===== src/rtl/button_conditioner.sv =====
// button_conditioner
// N-channel push-button front end. Each raw pin is optionally inverted, then
// synchronised and debounced, and produces a clean level, press/release pulses
// and a one-shot long-press pulse. Aggregate any/all levels and any-edge pulses
// are derived from the next-state levels so that they change in the same cycle
// as the per-channel levels.
module button_conditioner #(
    parameter int NUM_BTN           = 4,
    parameter int SYNC_STAGES       = 2,
    parameter int DEBOUNCE_CYCLES   = 1000000,
    parameter int LONG_PRESS_CYCLES = 100000000,
    parameter bit ACTIVE_LOW        = 1'b0
) (
    input  logic               I_CLK,
    input  logic               I_RST_N,
    input  logic [NUM_BTN-1:0] I_BTN,
    output logic [NUM_BTN-1:0] O_LEVEL,
    output logic [NUM_BTN-1:0] O_RISE,
    output logic [NUM_BTN-1:0] O_FALL,
    output logic [NUM_BTN-1:0] O_LONG,
    output logic               O_ANY_LEVEL,
    output logic               O_ALL_LEVEL,
    output logic               O_ANY_RISE,
    output logic               O_ANY_FALL
);

    typedef enum logic [1:0] {
        ST_IDLE         = 2'd0,
        ST_PRESS_WAIT   = 2'd1,
        ST_PRESSED      = 2'd2,
        ST_RELEASE_WAIT = 2'd3
    } state_t;

    // One counter serves both the debounce windows and the hold timer.
    localparam int CNT_MAX = (DEBOUNCE_CYCLES > LONG_PRESS_CYCLES) ? DEBOUNCE_CYCLES : LONG_PRESS_CYCLES;
    localparam int CNT_W   = $clog2(CNT_MAX + 1);
    localparam bit LONG_EN = (LONG_PRESS_CYCLES > 0);

    localparam logic [CNT_W-1:0] CNT_ZERO  = {CNT_W{1'b0}};
    localparam logic [CNT_W-1:0] CNT_ONE   = CNT_W'(1);
    localparam logic [CNT_W-1:0] DEB_LAST  = CNT_W'(DEBOUNCE_CYCLES - 1);
    // With the detector disabled the hold compare value is never used.
    localparam logic [CNT_W-1:0] LONG_LAST = LONG_EN ? CNT_W'(LONG_PRESS_CYCLES - 1) : {CNT_W{1'b0}};

    logic [NUM_BTN-1:0] sync_r [SYNC_STAGES];
    logic [NUM_BTN-1:0] btn_s;

    state_t             state_r     [NUM_BTN];
    state_t             state_nxt_s [NUM_BTN];
    logic [CNT_W-1:0]   cnt_r       [NUM_BTN];
    logic [CNT_W-1:0]   cnt_nxt_s   [NUM_BTN];

    logic [NUM_BTN-1:0] fired_r, fired_nxt_s;
    logic [NUM_BTN-1:0] level_r, level_nxt_s;
    logic [NUM_BTN-1:0] rise_r, rise_nxt_s;
    logic [NUM_BTN-1:0] fall_r, fall_nxt_s;
    logic [NUM_BTN-1:0] long_r, long_nxt_s;
    logic               any_r, all_r, any_rise_r, any_fall_r;
    logic               any_nxt_s;

    // Polarity normalisation followed by the metastability synchroniser chain.
    always_ff @(posedge I_CLK or negedge I_RST_N) begin
        if (!I_RST_N) begin
            for (int k = 0; k < SYNC_STAGES; k++) begin
                sync_r[k] <= {NUM_BTN{1'b0}};
            end
        end else begin
            sync_r[0] <= I_BTN ^ {NUM_BTN{ACTIVE_LOW}};
            for (int k = 1; k < SYNC_STAGES; k++) begin
                sync_r[k] <= sync_r[k-1];
            end
        end
    end

    assign btn_s = sync_r[SYNC_STAGES-1];

    // Per-channel debounce / hold FSM: next state, counter and output pulses.
    always_comb begin
        level_nxt_s = level_r;
        rise_nxt_s  = {NUM_BTN{1'b0}};
        fall_nxt_s  = {NUM_BTN{1'b0}};
        long_nxt_s  = {NUM_BTN{1'b0}};
        fired_nxt_s = fired_r;
        for (int i = 0; i < NUM_BTN; i++) begin
            state_nxt_s[i] = state_r[i];
            cnt_nxt_s[i]   = cnt_r[i];
            case (state_r[i])
                ST_IDLE: begin
                    cnt_nxt_s[i] = CNT_ZERO;
                    if (btn_s[i]) begin
                        state_nxt_s[i] = ST_PRESS_WAIT;
                    end else begin
                        fired_nxt_s[i] = 1'b0;
                    end
                end
                ST_PRESS_WAIT: begin
                    if (!btn_s[i]) begin
                        // Too short to count as a press: drop it silently.
                        state_nxt_s[i] = ST_IDLE;
                        cnt_nxt_s[i]   = CNT_ZERO;
                        fired_nxt_s[i] = 1'b0;
                    end else if (cnt_r[i] == DEB_LAST) begin
                        state_nxt_s[i] = ST_PRESSED;
                        cnt_nxt_s[i]   = CNT_ZERO;
                        level_nxt_s[i] = 1'b1;
                        rise_nxt_s[i]  = 1'b1;
                    end else begin
                        cnt_nxt_s[i] = cnt_r[i] + CNT_ONE;
                    end
                end
                ST_PRESSED: begin
                    if (!btn_s[i]) begin
                        state_nxt_s[i] = ST_RELEASE_WAIT;
                        cnt_nxt_s[i]   = CNT_ZERO;
                    end else if (LONG_EN && (cnt_r[i] == LONG_LAST)) begin
                        // Saturate at the threshold; only the first arrival fires.
                        if (!fired_r[i]) begin
                            long_nxt_s[i]  = 1'b1;
                            fired_nxt_s[i] = 1'b1;
                        end else begin
                            cnt_nxt_s[i] = cnt_r[i];
                        end
                    end else if (LONG_EN) begin
                        cnt_nxt_s[i] = cnt_r[i] + CNT_ONE;
                    end else begin
                        cnt_nxt_s[i] = cnt_r[i];
                    end
                end
                ST_RELEASE_WAIT: begin
                    if (btn_s[i]) begin
                        // Dropout rejected; the press continues but keeps its fired flag.
                        state_nxt_s[i] = ST_PRESSED;
                        cnt_nxt_s[i]   = CNT_ZERO;
                    end else if (cnt_r[i] == DEB_LAST) begin
                        state_nxt_s[i] = ST_IDLE;
                        cnt_nxt_s[i]   = CNT_ZERO;
                        level_nxt_s[i] = 1'b0;
                        fall_nxt_s[i]  = 1'b1;
                        fired_nxt_s[i] = 1'b0;
                    end else begin
                        cnt_nxt_s[i] = cnt_r[i] + CNT_ONE;
                    end
                end
                default: begin
                    state_nxt_s[i] = ST_IDLE;
                    cnt_nxt_s[i]   = CNT_ZERO;
                    level_nxt_s[i] = 1'b0;
                    fired_nxt_s[i] = 1'b0;
                end
            endcase
        end
        any_nxt_s = |level_nxt_s;
    end

    // State, counter and registered output update for all channels and aggregates.
    always_ff @(posedge I_CLK or negedge I_RST_N) begin
        if (!I_RST_N) begin
            for (int i = 0; i < NUM_BTN; i++) begin
                state_r[i] <= ST_IDLE;
                cnt_r[i]   <= CNT_ZERO;
            end
            fired_r    <= {NUM_BTN{1'b0}};
            level_r    <= {NUM_BTN{1'b0}};
            rise_r     <= {NUM_BTN{1'b0}};
            fall_r     <= {NUM_BTN{1'b0}};
            long_r     <= {NUM_BTN{1'b0}};
            any_r      <= 1'b0;
            all_r      <= 1'b0;
            any_rise_r <= 1'b0;
            any_fall_r <= 1'b0;
        end else begin
            for (int i = 0; i < NUM_BTN; i++) begin
                state_r[i] <= state_nxt_s[i];
                cnt_r[i]   <= cnt_nxt_s[i];
            end
            fired_r    <= fired_nxt_s;
            level_r    <= level_nxt_s;
            rise_r     <= rise_nxt_s;
            fall_r     <= fall_nxt_s;
            long_r     <= long_nxt_s;
            any_r      <= any_nxt_s;
            all_r      <= &level_nxt_s;
            any_rise_r <= any_nxt_s & ~any_r;
            any_fall_r <= ~any_nxt_s & any_r;
        end
    end

    assign O_LEVEL     = level_r;
    assign O_RISE      = rise_r;
    assign O_FALL      = fall_r;
    assign O_LONG      = long_r;
    assign O_ANY_LEVEL = any_r;
    assign O_ALL_LEVEL = all_r;
    assign O_ANY_RISE  = any_rise_r;
    assign O_ANY_FALL  = any_fall_r;

endmodule


===== config.mk =====
export PLATFORM = asap7
export DESIGN_NAME = button_conditioner
export DESIGN_NICKNAME = d
export VERILOG_FILES = /design/src/rtl/button_conditioner.sv
export SDC_FILE = /design/constraint.sdc
export NUM_CORES = 1
export LEC_CHECK = 0
export BUFFER_PORTS_ARGS = -buffer_cell BUFx4_ASAP7_75t_R
export CAP_MARGIN = 20
export CORE_UTILIZATION = 57
export CORNER = TC
export CTS_CLUSTER_SIZE = 10
export DETAILED_ROUTE_END_ITERATION = 8
export GPL_TIMING_DRIVEN = 0
export PLACE_DENSITY = 0.76
export SLEW_MARGIN = 10
export SYNTH_ARGS = -nofsm -noshare
export SYNTH_HDL_FRONTEND = slang
export SYNTH_SLANG_ARGS = --single-unit

===== constraint.sdc =====
# times in ps, capacitances in fF
create_clock -name I_CLK -period 420 [get_ports I_CLK]
set_input_delay 84 -clock I_CLK [delete_from_list [all_inputs] [get_ports I_CLK]]
set_output_delay 84 -clock I_CLK [all_outputs]
set_load 3 [all_outputs]

## Yosys cells after proc, flatten, opt, wreduce, memory -nomap -nowiden

Cells that the tools add are included.

| word-level totals | value |
|---|---|
| bits in registers | 148 |
| input port bits | 6 |
| output and inout bits | 20 |
| logic and storage cells | 240 |

| cells by class | value |
|---|---|
| add/sub/neg operators | 4 |
| equality and inequality tests | 60 |
| muxes and demuxes | 132 |
| bitwise logic cells | 4 |
| reduce and logical (&&, ||, !) cells | 18 |

Operators by type and width:

| kind | number |
|---|---|
| 27-bit 2-to-1 mux | 20 |
| 27-bit one-hot mux with 4 select lines | 4 |
| 27-bit by 1-bit adder with 27-bit output (second input constant) | 4 |
| 27-bit by 20-bit == test with 1-bit output (second input constant) | 4 |
| 27-bit == test (second input constant) | 4 |
| 1-bit 2-to-1 mux | 72 |
| 2-bit inequality test (second input constant) | 28 |
| 2-bit 2-to-1 mux | 24 |
| 3-bit inequality test (second input constant) | 12 |
| 2-bit one-hot mux with 4 select lines | 4 |
| 4-bit AND reduction | 5 |
| 5-bit AND reduction | 4 |
| 2-bit == test (second input constant) | 8 |
| 1-bit one-hot mux with 3 select lines | 4 |
| 2-bit by 1-bit == test with 1-bit output (second input constant) | 4 |
| 2-bit logical NOT | 4 |
| 1-bit one-hot mux with 2 select lines | 4 |
| 2-bit OR reduction | 4 |
| 4-bit OR reduction | 1 |
| 1-bit AND | 2 |
| 1-bit NOT | 2 |

## Longest topological paths before layout

| logic depth | value |
|---|---|
| depth after elaboration | 7 |
| depth in mapped cells | 8 |
| gate-level depth less buffers | 7 |

## Least setup slack after synthesis

Ideal clock, no wire load.

| path | value |
|---|---|
| kind | register -> register |
| start | reg cnt_r[1] (netlist bit) |
| end | reg cnt_r[25] (netlist bit) |
| setup time | 18.8 ps |
| data arrival time | 349.0 ps |
| data required time | 401.2 ps |
| path slack | 52.2 ps |
| cell stages (with the launch flop) | 8 |
| path buffers | 1 |
| clock period less this slack | 367.8 ps |
| cell sequence | DFFASRHQNx1 OR4x1 OR5x1 BUFx2 OR3x1 OR4x1 XOR2x2 AND2x2 |

| on the way | value |
|---|---|
| longest elaborated chain between the ends | 4 |
| elaborated cells between the ends (all ways) | 10 |
| those cells by class | 1 x add/sub; 3 x eq/ne; 6 x mux |

RTL lines:

| item | line | source |
|---|---|---|
| start: declaration | 50 | `logic [CNT_W-1:0] cnt_r [NUM_BTN];` |
| start signal: indexed assignment | 174 | `cnt_r[i] <= cnt_nxt_s[i];` |
| 27-bit by 1-bit adder with 27-bit output / 27-bit by 20-bit == test with 1-bit output (equally long branches) | -- |  |
| 27-bit 2-to-1 mux, on equally long branches | 102, 134, 115 |  |
| 27-bit 2-to-1 mux, on equally long branches | 130, 112, 97 |  |
| 27-bit one-hot mux with 4 select lines | 87 | `case (state_r[i])` |

Several ways; a longest one is shown, not always the timed one. The select of a mux whose other input is x is not followed.
A chain may end at the register's enable or synchronous reset.

## Worst setup path in the final report

Ends and elaborated chain as after synthesis.

==> results.py <==
metrics = {
    "layout": {
        "fillers": 1109,
        "nets": 977,
        "multiInputGateArea_um2": 51.8,
        "area_growth_pct": 15.6,
        "antenna-diode-count": 0,
        "final_util_pct": 66.9,
        "layout-drive-gt1-share_pct": 22.5,
        "fin_cells": 1087,
        "final-seq-area_um2": 56.1,
    },
    "clock_network": {
        "cts_buffers": 17,
        "worstSkewPairLatency_ps": 86,
        "cts_tree": "done",
        "h-tree-depth": 4,
        "cts_hold_buf": 0,
        "cts_setup_buffers": 0,
        "cts_root_buffer": "BUFx4",
        "clockBufferDepth": 2,
        "ctsResizeCount": 0,
        "cts.sinks": 148,
        "clkTransAtPathRegs_ps": 15,
    },
    "floorplanning": {
        "rows": 52,
        "die-area_um2": 262,
        "fp.dieH_um": 16.2,
        "start_util_pct": 57.9,
        "core_um2": 198,
        "pin_count": 26,
        "fp.dieW_um": 16.2,
    },
    "global_routing": {
        "grt_pass1_vias": 6866,
        "grt_start_max_net_pins": 53,
        "grt_pass1_wl_mm": 3.16,
        "grtUsageTotal_pct": 8.98,
        "grt-ovfl-total": 0,
    },
    "power_and_ir_drop": {
        "switching_power_w": 0.000199,
        "total_power_w": 0.000659,
        "ir_worst_vdd_mv": 2.40,
        "powerDensity_mw_per_mm2": 4980,
        "swShare_pct": 30.2,
        "leakagePower_nw": 98.3,
        "p_comb_share_pct": 5.8,
        "seqPwrFrac_pct": 36.4,
        "p_clk_share_pct": 57.8,
        "intPower_w": 0.000460,
    },
    "drt": {
        "via_per_inst": 7.06,
        "wirelength_m2_um": 756,
        "wl_per_cell_um": 1.74,
        "firstDrtPassIters": 3,
        "m4_length_um": 149,
        "antenna_left": 0,
        "routed_wl_mm": 1.89,
        "wl_m3_um": 958,
        "num_vias": 7671,
        "drc": 0,
        "drtIter0Drc": 217,
    },
    "critical_path": {
        "crit_arrival_ps": 458,
        "path_cells": "OR4x1 > OR5x1 > BUFx2 > OR3x1 > OR4x1 > XOR2x2 > AND2x2",
        "crit_path_frequent_cell": "OR4x1",
        "cp_slowest_stage_delay_ps": 79,
        "worstSetupStartpointType": "flip-flop",
        "worst_setup_path_end_kind": "flip-flop",
        "crit_type": "flip-flop to flip-flop",
        "worst_path_max_delay_cell": "DFFASRHQNx1",
        "cp.required_ps": 485,
        "path_max_fanout": 7,
    },
    "sta": {
        "final-hold-violation-count": 0,
        "fmax_mhz": 2540,
        "fin_tns_setup_ps": 0,
        "max_slew_margin_pct": 64.3,
        "fin_crit_sh_pct": 93.6,
        "fin_skew_ps": 7.27,
        "worst_slew_pin_slew_ps": 114,
        "finalSetupViolCount": 0,
        "slew_viol_final": 0,
        "rsz0062_at_grt": "false",
        "fin_crit_ps": 393,
    },
    "job": {
        "max-cap-violations": 0,
    },
    "synth": {
        "syn_inst": 778,
        "syn_area_um2": 114,
        "ys_ff_latch": 148,
        "syn_avg_cell_area_um2": 0.147,
        "async_reset_ff_share_pct": 100,
        "yosysWarnings": 1,
        "ys_types": 36,
        "yosysSeqAreaShare_pct": 49.0,
        "synth_ff_type": "DFFASRHQNx1",
    },
    "min_path": {
        "hold_path_class": "primary input to flip-flop",
    },
    "placement": {
        "hpwl_mm": 1.35,
        "globalplace.congestion": 0.563,
        "portBuffers": 25,
        "place_inst": 1056,
    },
    "run_status": {
        "outcome": "complete, no violations",
    },
}
[cells in the mapped netlist, types with 2 or more instances]
cell type	number	area (um^2)
DFFASRHQNx1	148	56.1
INVx1	85	3.72
AND3x1	76	6.65
NAND2x1	59	5.16
OR3x1	50	4.37
OR4x1	40	4.08
AND2x2	36	3.15
BUFx2	31	2.26
OR2x2	30	2.62
OAI21x1	28	3.27
AND5x1	24	2.80
NOR2x1	24	2.10
AND4x1	20	2.04
AO21x1	17	1.49
OR5x1	16	1.87
XOR2x2	16	2.57
OA21x2	14	1.43
XNOR2x2	14	2.25
OA211x2	11	1.28
AOI21x1	9	1.05
NOR3x1	7	1.12
BUFx3	3	0.262
NAND3x1	3	0.481
AO22x1	2	0.262
AO32x1	2	0.233
BUFx6f	2	0.292
OA22x2	2	0.292
[placed cells by master (no fill, tap or decap), types with 28 or more instances in the layout]
| cell | instances |
|---|---|
| DFFASRHQNx1 | 148 |
| OR3x1 | 50 |
| OR4x1 | 40 |
| TIEHIx1 | 148 |
| NAND2x1 | 59 |
| OR2x2 | 30 |
| INVx1 | 85 |
| OAI21x1 | 28 |
| AND3x1 | 76 |
| BUFx2 | 31 |
| AND2x2 | 36 |
[routing by layer]
metal	GRT usage (%)	share of wire (%)	vias up
M1	-	-	2949
M2	22.0	40	4326
M3	18.0	51	365
M4	2.18	7.9	31
M5	1.92	1.3	0
M6	0	0	0
M7	0	0	-
[stage by stage]
stage                     setup slack, ps  instance area, um^2  hold WS, ps
after global routing                 14.3                  132        0.595
after detailed placement             32.0                  127         47.2
after global placement               32.1                  127         46.7
final                                27.0                  132         6.41
after CTS                            26.7                  132         5.63
after floorplan                      52.2                  121         46.6
[worst paths after layout]
check / startpoint / end / slack [ps] / cells past startpoint
max: cnt_r[1] / cnt_r[25] / 27 / 7
min: I_BTN[1] / sync_r[5] / 6 / 1
max reg2reg: cnt_r[1] / cnt_r[25] / 27 / 7
min reg2reg: sync_r[7] / btn_s[3] / 47 / 1
max in group asynchronous: I_RST_N / cnt_r[55] / 261 / 3
min in group asynchronous: I_RST_N / cnt_r[44] / 8 / 1
[registers in the layout, indices dropped and copies added, names as in the netlist]
signal / flops
cnt_r: 108
state_r: 8
O_FALL: 4
O_LEVEL: 4
O_LONG: 4
O_RISE: 4
btn_s: 4
fired_r: 4
sync_r: 4
O_ALL_LEVEL: 1
O_ANY_FALL: 1
O_ANY_LEVEL: 1
O_ANY_RISE: 1
[final cells by class]
cell class                 instances  share of cell area (%)
tap                              104                    2.29
timing repair buffer              27                    2.60
inverter                          86                    2.85
buffer                            36                    2.13
multi-input combinational        507                    39.1
clock buffer                      21                    3.12
tie                              148                    4.89
sequential                       148                    42.4
clock inverter                    10                   0.661
[critical path: cells and delay by family (launching register included)]
family | cells | cell delay, ps
XOR/XNOR | 1 | 39
buffers and inverters | 1 | 29
flip-flops | 1 | 79
AND/OR/NAND/NOR | 5 | 224
[cell families after synthesis]
kind of cell,count (synthesis),share of synthesized area [%]
AND/OR/NAND/NOR,386,31.9
flip-flops,148,49.0
buffers and inverters,122,5.76
AO/OA/AOI/OAI,90,8.93
XOR/XNOR,31,4.36
other,1,0.0382
[power groups by stage]
stage	clock network (W)	logic (W)	registers [W]
6_report	0.000381	0.0000380	0.000240
5_1_grt	0.000397	0.0000409	0.000240
4_1_cts	0.000384	0.0000377	0.000240
3_5_place_dp	0	0.0000377	0.000246
3_3_place_gp	0	0.0000348	0.000246
2_1_floorplan	0	0.0000236	0.000245
No activity file was read; power rests on OpenSTA's default activity.
